File: src/rtl/lut_fir_mac.sv
// lut_fir_mac: pipelined direct-form FIR filter with a writable coefficient
// register file and a width-converting output stage (clamp or truncate).
//
// Ports:
//   clk        sole clock, rising edge
//   rst_n      asynchronous active-low reset (clears all state, coefs included)
//   in_valid   x_in carries a new sample this cycle
//   x_in       unsigned input sample, XW bits
//   flush      synchronous clear of delay line, products and valid pipeline
//   coef_we    coefficient write strobe
//   coef_addr  tap index to write (indices >= TAPS are ignored)
//   coef_data  unsigned coefficient value, CW bits
//   out_valid  out carries a new result this cycle (one pulse per sample)
//   out        filter output, OW bits, holds between results
//   sat_flag   the result in out was clamped or truncated (only with out_valid)
//
// Handshake: in_valid has no back-pressure; every cycle with in_valid=1 and
// flush=0 accepts x_in, and exactly one out_valid pulse follows two edges
// after the accepting edge. Gaps on the input reproduce as gaps on the output.
module lut_fir_mac #(
  parameter int TAPS = 10,
  parameter int XW   = 4,
  parameter int CW   = 8,
  parameter int OW   = 16,
  parameter int SAT  = 1
) (
  input  logic          clk,
  input  logic          rst_n,
  input  logic          in_valid,
  input  logic [XW-1:0] x_in,
  input  logic          flush,
  input  logic          coef_we,
  input  logic [4:0]    coef_addr,
  input  logic [CW-1:0] coef_data,
  output logic          out_valid,
  output logic [OW-1:0] out,
  output logic          sat_flag
);

  localparam int PW = XW + CW;                 // one product
  localparam int FW = XW + CW + $clog2(TAPS);  // full-precision sum

  logic [XW-1:0] tap  [TAPS];
  logic [CW-1:0] coef [TAPS];
  logic [PW-1:0] p    [TAPS];

  // v_tap: the delay line took a sample at the last edge.
  // v_prod: the product registers hold that sample's products.
  logic v_tap;
  logic v_prod;

  logic [FW-1:0] sum;
  logic [OW-1:0] out_next;
  logic          sat_next;

  // Adder tree over the registered products; FW bits cannot overflow.
  always_comb begin
    sum = '0;
    for (int k = 0; k < TAPS; k++) begin
      sum = sum + FW'(p[k]);
    end
  end

  // Width conversion from FW to OW.
  generate
    if (OW >= FW) begin : g_wide
      always_comb begin
        out_next = OW'(sum);
        sat_next = 1'b0;
      end
    end else if (SAT != 0) begin : g_clamp
      // Any set bit above OW-1 means sum > 2^OW-1.
      always_comb begin
        sat_next = |sum[FW-1:OW];
        out_next = sat_next ? {OW{1'b1}} : sum[OW-1:0];
      end
    end else begin : g_trunc
      always_comb begin
        sat_next = |sum[FW-1:OW];
        out_next = sum[OW-1:0];
      end
    end
  endgenerate

  always_ff @(posedge clk or negedge rst_n) begin
    if (!rst_n) begin
      for (int k = 0; k < TAPS; k++) begin
        tap[k]  <= '0;
        coef[k] <= '0;
        p[k]    <= '0;
      end
      v_tap     <= 1'b0;
      v_prod    <= 1'b0;
      out       <= '0;
      out_valid <= 1'b0;
      sat_flag  <= 1'b0;
    end else begin
      // Coefficient writes are independent of flush; out-of-range
      // addresses simply match no tap.
      for (int k = 0; k < TAPS; k++) begin
        if (coef_we && coef_addr == 5'(k)) begin
          coef[k] <= coef_data;
        end
      end

      if (flush) begin
        // Drops everything in flight, including a sample offered this
        // cycle; out keeps its last value.
        for (int k = 0; k < TAPS; k++) begin
          tap[k] <= '0;
          p[k]   <= '0;
        end
        v_tap     <= 1'b0;
        v_prod    <= 1'b0;
        out_valid <= 1'b0;
        sat_flag  <= 1'b0;
      end else begin
        // Stage 0: delay line.
        v_tap <= in_valid;
        if (in_valid) begin
          tap[0] <= x_in;
          for (int k = 1; k < TAPS; k++) begin
            tap[k] <= tap[k-1];
          end
        end

        // Stage 1: products, using coefficients as of the previous edge.
        v_prod <= v_tap;
        if (v_tap) begin
          for (int k = 0; k < TAPS; k++) begin
            p[k] <= PW'(tap[k]) * PW'(coef[k]);
          end
        end

        // Stage 2: sum and width conversion.
        out_valid <= v_prod;
        if (v_prod) begin
          out      <= out_next;
          sat_flag <= sat_next;
        end else begin
          sat_flag <= 1'b0;
        end
      end
    end
  end

endmodule

File: config.mk
export PLATFORM = ihp-sg13g2
export DESIGN_NAME = lut_fir_mac
export DESIGN_NICKNAME = d
export VERILOG_FILES = /design/src/rtl/lut_fir_mac.sv
export SDC_FILE = /design/constraint.sdc
export NUM_CORES = 1
export LEC_CHECK = 0
export ABC_AREA = 1
export BUFFER_PORTS_ARGS = -buffer_cell sg13g2_buf_2
export CELL_PAD_IN_SITES_DETAIL_PLACEMENT = 0
export CELL_PAD_IN_SITES_GLOBAL_PLACEMENT = 1
export CORE_UTILIZATION = 53
export CTS_BUF_LIST = sg13g2_buf_16
export CTS_CLUSTER_DIAMETER = 80
export DETAILED_ROUTE_END_ITERATION = 8
export GPL_TIMING_DRIVEN = 0
export PLACE_DENSITY_LB_ADDON = 0.15
export RECOVER_POWER = 50
export SYNTH_ARGS = -nofsm -noshare
export SYNTH_HDL_FRONTEND = slang
export SYNTH_SLANG_ARGS = --single-unit
File: constraint.sdc
create_clock -name clk -period 6.9 [get_ports clk]
set_input_delay 1.035 -clock clk [delete_from_list [all_inputs] [get_ports clk]]
set_output_delay 1.035 -clock clk [all_outputs]
set_load 0.05 [all_outputs]
==> qor.yml, run 1 <==
status: "finished clean"
antenna_left: 0
cts_setup_buffers: 0
insertion_delay_ns: 0.27
die_area_mm2: 0.0936
cts.repair.resized: 0
num_antenna_cells: 0
cts.path.max_buffers: 3
crit_arrival_ns: 3.19
slew-limit-headroom: 0.710
place.gp.congestion: 0.469
first_global_vias: 19509
finalSetupTns_ns: 0
synthDistinctLibCells: 29
cp_max_fo: 4
syn_to_final_growth_pct: 9.69
hold_viol_final: 0
hpwl_um: 69800
drt-pass1-iter-count: 5
synth_common_cells: "nand2_1 (644), inv_1 (393), o21ai_1 (362), xnor2_1 (273), dfrbpq_1 (259)"
ys_ff_latch: 259
min_period_ns: 3.04
drv_fanout: 0
die_y_um: 306
h-tree-depth: 3
synthesis.nets: 3200
synthCells: 3178
core_area_mm2: 0.0725
root_buffer: "buf_16"
rsz0062_at_grt: "no"
cts_tree: "built"
power.density_mw_per_mm2: 98.4
max_freq_mhz: 329
slowest_delay_ns: 0.21
io_buffers: 37
routed_via_density: 5.79
wl_metal4_um: 3350
routed_wl_um: 86700
syn_area_per_cell_um2: 12.2
drv_cap: 0
tapCellCount: 0
antenna_found_initial: 3
vias: 19793
hold_buffers: 0
p_leak_nw: 2050
grt_usage: 0.122
fin_skew_ns: 0.00718
std_cell_rows: 71
drive_above_1_share: 0.0398
endpoint_kind: "flip-flop"
crit_buf_inv: 0
grt_max_degree: 9
slew_violations: 0
finalCritPeriodShare: 0.440
worst_slew_pin_slew_ns: 0.727
synth-seq-area-share: 0.326
post_drt_wl_per_cell_um: 25.4
cts_buffers: 46
hold_path_class: "reg -> reg"
yosys.area.top_type_share: 0.326
ys_warn_count: 1
dp_cells: 3356
setup_viol: 0
pin_count: 40
drtIter0Drc: 1021
yosysMostFrequentCell: "nand2_1"
fin_nets: 3426
cp_common_cell: "nand2_2"
path_clk_slew_ns: 0.03
wl_metal2_um: 43300
syn_area_mm2: 0.0389
synth_area_leaders: "dfrbpq_1 (33%), nand2_1 (12%), xnor2_1 (10%), o21ai_1 (8.4%), xor2_1 (8.4%)"
die_x_um: 306
max-vdd-ir-drop_mv: 6.96
synth_flop_cell: "dfrbpq_1"
initial_utilization: 0.536
clock_sinks: 259
crit_type: "reg -> reg"
fin_cells: 3417
gr-total-overflow: 0
required_ns: 7.06
grt_pass1_wl_um: 132000
critPathLaunchType: "flip-flop"
drc: 0
dr_wl_metal3_um: 40000
synth_top_area_cell: "dfrbpq_1"
slowest_stage: "dfrbpq_1"
crit_family: "simple AND/OR/NAND/NOR gates"
registers in the layout (all words and copies together) (netlist names):
signal / cells
coef: 80
out: 16
out_valid: 1
p: 120
tap: 40
v_prod: 1
v_tap: 1
where the power goes:
part	switching (mW)	internal, mW	total (mW)
Clock	0.531	1.12	1.65
Combinational	0.256	0.102	0.358
Sequential	0.0167	2.17	2.19
cell families after synthesis:
logic type | synth area share
AO/OA/AOI/OAI | 0.140
XOR/XNOR | 0.186
AND/OR/NAND/NOR | 0.256
other | 0.000187
flip-flops | 0.326
buffers and inverters | 0.0921
final cells by class:
class | instances | area (um2)
Fill cell | 4123 | 29800
Buffer | 184 | 1350
Inverter | 402 | 2220
Tie cell | 1 | 7.26
Clock buffer | 53 | 2400
Clock inverter | 8 | 58.1
Multi-Input combinational cell | 2332 | 22600
Sequential cell | 259 | 12700
Timing Repair Buffer | 178 | 1330
layer usage:
metal   track usage  share of wire
Metal5            0        0.00069
Metal4      0.00391          0.039
Metal3        0.203           0.46
Metal2        0.287           0.50
path summary, 6_finish.rpt:
path | startpoint | end | slack (ns) | depth (start not counted)
setup / recovery | p[85] | out[13] | 3.86 | 33
hold / removal | out[3] | out[3] | 0.30 | 2
setup reg to reg | p[85] | out[13] | 3.86 | 33
hold reg to reg | out[3] | out[3] | 0.30 | 2
max in group asynchronous | rst_n | coef[2] | 4.56 | 6
min in group asynchronous | rst_n | tap[16] | 1.62 | 4
layout by cell type (no fill, tap or decap), types with 19 or more instances in the layout:
cell type	Yosys	final
o21ai_1	362	362
xnor2_1	273	273
nor2_1	221	221
xor2_1	225	225
and2_1	24	24
nand2b_1	80	80
buf_1	182	342
nor2b_1	74	74
nand3_1	113	113
a21o_1	29	29
nand2_1	644	644
a21oi_1	165	165
dfrbpq_1	259	259
a22oi_1	22	22
buf_16	0	53
buf_2	0	19
nand2_2	41	41
nor3_1	19	19
inv_1	393	397
worst register-to-register path: cells and delay by family (launching register included):
kind,cells,stage delay [ns]
AND/OR/NAND/NOR,26,1.59
XOR/XNOR,4,0.67
AO/OA/AOI/OAI,3,0.44
flip-flops,1,0.21
through the flow:
stage / util / total power [mW] / instance area (um2) / worst slack [ns] / hold slack, ns
after floorplan: - / 2.43 / 38900 / 4.25 / 0.283
final: 0.588 / 4.20 / 42700 / 3.86 / 0.297
after global routing: 0.588 / 4.31 / 42700 / 3.56 / 0.317
after CTS: 0.589 / 4.21 / 42700 / 3.89 / 0.303
after global placement: 0.541 / 2.55 / 39200 / 2.35 / 0.293
after detailed placement: 0.555 / 2.57 / 40300 / 3.91 / 0.293
No activity file was read; power rests on OpenSTA's default activity.
==> run 2, diff against run 1 <==
- ABC_AREA: 1 -> 0
- CORE_UTILIZATION: 53 -> 46
- clock period: 6.9 -> 2.5 ns (I/O delays scaled with it)
==> qor.yml, run 2 <==
status: "finished, violations left"
violations: "negative setup slack"
drtIter0Drc: 1626
synth_area_leaders: "dfrbpq_1 (28%), xnor2_1 (13%), nand2_1 (9.7%), o21ai_1 (8.0%), buf_1 (5.7%)"
path_clk_slew_ns: 0.02
wl_metal4_um: 5780
routed_via_density: 6.24
post_drt_wl_per_cell_um: 28.8
layout_commonest_cell: "buf_1"
grt_usage: 0.122
power.density_mw_per_mm2: 272
synthDistinctLibCells: 39
power.total_mw: 14.0
required_ns: 2.65
synth_comb_area_leader: "simple AND/OR/NAND/NOR gates"
critPathLaunchType: "flip-flop"
die_x_um: 350
layout_common_cells: "buf_1 (659), nand2_1 (571), xnor2_1 (401)"
cp_common_cell: "xnor2_1"
drv_cap: 0
antenna_left: 0
die_area_mm2: 0.122
synth_flop_cell: "dfrbpq_1"
grt_max_degree: 9
initial_utilization: 0.468
finalSetupTns_ns: -6.27
syn_area_per_cell_um2: 12.5
syn_area_mm2: 0.0455
pin_count: 40
synthesis.nets: 3670
finalCritPeriodShare: 1.31
dpl-instance-area_mm2: 0.0472
place_ws_ns: -0.983
slew_violations: 0
cts_buffers: 47
num_antenna_cells: 0
drv_fanout: 0
ys_warn_count: 1
design_area_mm2: 0.0517
hold_path_depth: 3
endpoint_kind: "flip-flop"
cts_tree: "built"
synth-seq-area-share: 0.279
regMostFlops: "p"
io_buffers: 24
synth_xor_area_frac: 0.165
drt-pass1-iter-count: 5
hpwl_um: 92300
wl_metal2_um: 57900
crit_arrival_ns: 3.41
largest_reg_flops: 120
first_global_vias: 24525
root_buffer: "buf_16"
drive_above_1_share: 0.0774
reg2reg_depth: 24
slowest_delay_ns: 0.24
worst_slew_pin_slew_ns: 0.639
fin_nets: 4098
worstPathCellList: "buf_8, xor2_1, xnor2_1, buf_1, xor2_1, xnor2_1, a221oi_1, buf_2, buf_1, a221oi_1, nand4_1, xnor2_1, buf_1, a22oi_1, buf_4, or3_2, a22oi_1, nor4_2, a22oi_1, or4_1, o21ai_1, a21oi_2, xnor2_1, o21ai_1"
antenna_found_initial: 1
tapCellCount: 0
largestRegisters: "p: 120 flops, coef: 80 flops, tap: 40 flops"
cts.path.max_buffers: 3
setup_slack_ns: -0.765
core_area_mm2: 0.0973
cp_max_fo: 5
die_y_um: 350
crit_type: "reg -> reg"
synth_simple_gate_area_frac: 0.273
yosys-mux-area-fraction: 0.0323
yosys.area.top_type_share: 0.279
place.gp.congestion: 0.481
max_freq_mhz: 306
vias: 25532
fin_skew_ns: 0.00920
slew-limit-headroom: 0.745
p_leak_nw: 3100
synthCells: 3648
slowest_stage: "nor4_2"
h-tree-depth: 3
std_cell_rows: 82
grt_pass1_wl_um: 173000
syn_to_final_growth_pct: 13.5
clock_sinks: 259
synth_top_area_cell: "dfrbpq_1"
synth_common_cells: "nand2_1 (605), xnor2_1 (401), o21ai_1 (400), buf_1 (359), nor2_1 (315)"
gr-total-overflow: 0
synth_compound_area_frac: 0.172
rsz0062_at_grt: "yes"
max-vdd-ir-drop_mv: 6.18
setup_viol: 11
min_period_ns: 3.27
routed_wl_um: 118000
ys_ff_latch: 259
yosysMostFrequentCell: "nand2_1"
dr_wl_metal3_um: 54000
fin_util: 0.531
fillers: 5801
insertion_delay_ns: 0.28
hold_path_class: "in -> reg"
drc: 0
hold_viol_final: 0
-- run 2: changes by cell type after synthesis, sizes merged, moves of 80 or more --
cell,previous run,this run
buf,184,393
mux2,0,81
nor2,222,316
a21oi,168,266
xnor2,273,401
nand2,685,605
inv,402,65
xor2,225,116
-- run 2: layout make-up --
type | instances | area, um2 | share of cell area
clock buffers | 51 | 2310 | 0.0448
repair buffers | 435 | 3670 | 0.0710
multi-input cells | 2929 | 29700 | 0.575
plain buffers | 338 | 2750 | 0.0532
flip-flops and latches | 259 | 12700 | 0.247
clock inverters | 15 | 120 | 0.00232
tie cells | 1 | 7.26 | 0.000141
inverters | 65 | 359 | 0.00695
-- run 2: what timing repair did --
| item | CTS | global route |
|---|---|---|
| setup endpoints to repair | 34 | 44 |
| pin swaps | 98 | 149 |
| hold buffers | 0 | 0 |
| gates resized for setup | 79 | 164 |
| setup buffers | 129 | 96 |
-- run 2: worst max-delay path: cells and delay by family, from the launching register on --
| family | cells | cell delay [ns] |
|---|---|---|
| compound gates | 8 | 0.86 |
| xor+xnor | 6 | 0.79 |
| simple gates | 4 | 0.71 |
| buf+inv | 6 | 0.60 |
| flops | 1 | 0.19 |
-- run 2: path summary, 6_finish.rpt --
kind,from,endpoint,slack (ns)
min in group asynchronous,rst_n,out_valid,0.87
hold reg to reg,out[10],out[10],0.28
max in group asynchronous,rst_n,p[49],0.78
setup reg to reg,p[49],out[13],-0.77
setup / recovery,p[49],out[13],-0.77
hold / removal,x_in[1],tap[37],0.27
-- run 2: power by group --
part | switching [mW] | internal [mW]
sequential | 0.142 | 6.17
clock | 1.53 | 3.00
combinational | 1.92 | 1.27
total | 3.59 | 10.4
-- run 2: logic make-up (layout without fill, tap and decap cells) --
logic type             count (synthesis)  count (layout)
AND/OR/NAND/NOR                     1518            1518
AO/OA/AOI/OAI                        813             813
XOR/XNOR                             517             517
buffers and inverters                459             904
flip-flops                           259             259
multiplexers                          81              81
other                                  1               1
-- run 2: per-layer routing --
metal,global-route usage,share of wire
Metal5,0.000393,0.0016
Metal3,0.205,0.46
Metal4,0.00852,0.049
Metal2,0.281,0.49
-- run 2: stage by stage --
stage | hold slack, ns | cells
after CTS | 0.213 | 4049
after detailed placement | 0.276 | 3880
after floorplan | 0.298 | 3648
final | 0.273 | 4093
after global routing | 0.212 | 4093
after global placement | 0.271 | 3672
==> run 3, diff against run 2 <==
- SETUP_SLACK_MARGIN: unset -> 0.4
- SKIP_LAST_GASP: unset -> 1
==> qor.yml, run 3 (synthesized netlist as in run 2, its figures left out) <==
wl_metal2_um: 61700
vias: 27629
regMostFlops: "p"
hold_viol_final: 0
die_y_um: 350
initial_utilization: 0.468
drc: 0
power.density_mw_per_mm2: 256
grt_max_degree: 9
layout_commonest_cell: "buf_1"
wl_metal4_um: 8400
num_antenna_cells: 0
path_clk_slew_ns: 0.02
required_ns: 2.66
largestRegisters: "p: 120 flops, coef: 80 flops, tap: 40 flops"
slew_violations: 0
worst_slew_pin_slew_ns: 0.649
die_area_mm2: 0.122
post_drt_wl_per_cell_um: 27.7
seqCellArea_mm2: 0.0127
antenna_left: 0
setup_viol: 15
setup_slack_ns: -0.792
die_x_um: 350
multi_input_area_mm2: 0.0300
cts_tree: "built"
max_freq_mhz: 304
endpoint_kind: "flip-flop"
routed_wl_um: 126000
power.total_mw: 14.4
dr_wl_metal3_um: 55400
place.gp.congestion: 0.475
syn_to_final_growth_pct: 23.7
slowest_delay_ns: 0.23
insertion_delay_ns: 0.28
io_buffers: 24
drtIter0Drc: 2082
drv_fanout: 0
gr-total-overflow: 0
tapCellCount: 0
pin_count: 40
drv_cap: 0
cts.path.max_buffers: 3
std_cell_rows: 82
min_period_ns: 3.29
hold_path_class: "in -> reg"
p_leak_nw: 2890
root_buffer: "buf_16"
violations: "negative setup slack"
h-tree-depth: 3
routed_via_density: 6.10
layout_common_cells: "buf_1 (970), nand2_1 (531), xnor2_1 (401)"
clock_sinks: 259
fin_skew_ns: 0.00905
antenna_found_initial: 1
slowest_stage: "and4_1"
grt_pass1_wl_um: 182000
finalCritPeriodShare: 1.32
grt_usage: 0.128
drt-pass1-iter-count: 7
fillers: 5509
status: "finished, violations left"
drive_above_1_share: 0.110
crit_arrival_ns: 3.45
first_global_vias: 25809
slew-limit-headroom: 0.741
crit_type: "reg -> reg"
cp_max_fo: 5
fin_cells: 4529
critPathLaunchType: "flip-flop"
largest_reg_flops: 120
finalSetupTns_ns: -7.85
fin_nets: 4533
core_area_mm2: 0.0973
max-vdd-ir-drop_mv: 5.80
dp_cells: 3878
rsz0062_at_grt: "yes"
cts_buffers: 48
hpwl_um: 92500
## run 3: worst paths after layout
check / from / endpoint / slack (ns) / cells after the start
hold reg to reg: out[15] / out[15] / 0.28 / 2
setup reg to reg: p[85] / out[12] / -0.79 / 28
min in group asynchronous: rst_n / tap[31] / 0.67 / 2
setup / recovery: p[85] / out[12] / -0.79 / 28
hold / removal: x_in[1] / tap[37] / 0.27 / 3
max in group asynchronous: rst_n / p[102] / 0.75 / 6
## run 3: layer usage
layer,vias to the layer above,GRT usage,part of all wire
Metal1,13890,-,-
Metal2,12596,0.304,0.49
Metal3,1133,0.208,0.44
Metal4,10,0.00907,0.067
Metal5,-,0,0.00053
## run 3: what timing repair did
action / CTS / global route
setup buffers: 412 / 171
setup endpoints to repair: 56 / 66
gates resized for setup: 321 / 147
hold buffers: 0 / 0
pin swaps: 203 / 205
## run 3: power by group
group	switching [mW]	internal, mW	total [mW]
combinational	2.07	1.51	3.58
sequential	0.0954	6.16	6.26
clock	1.54	3.01	4.56
## run 3: final cells by class
class / instances / share of cell area
Buffer: 394 / 0.0694
Sequential cell: 259 / 0.226
Multi-Input combinational cell: 2929 / 0.533
Timing Repair Buffer: 813 / 0.121
Clock buffer: 51 / 0.0411
Inverter: 65 / 0.00651
Tie cell: 1 / 0.000129
Clock inverter: 17 / 0.00268
## run 3: worst max-delay path: cells and delay by family (launching register included)
family | cells | cell delay, ns
buf+inv | 11 | 1.08
xor+xnor | 3 | 0.36
simple gates | 6 | 0.87
compound gates | 8 | 0.68
flops | 1 | 0.16
## run 3: metrics by stage
step	cell area (um2)	util	hold WS (ns)	setup WS (ns)
4_1_cts	54400	0.559	0.218	-0.617
3_5_place_dp	47300	0.486	0.275	-0.926
3_3_place_gp	45800	0.470	0.271	-1.54
6_report	56300	0.578	0.273	-0.792
5_1_grt	56300	0.578	0.213	-0.982
2_1_floorplan	45500	-	0.298	-0.350
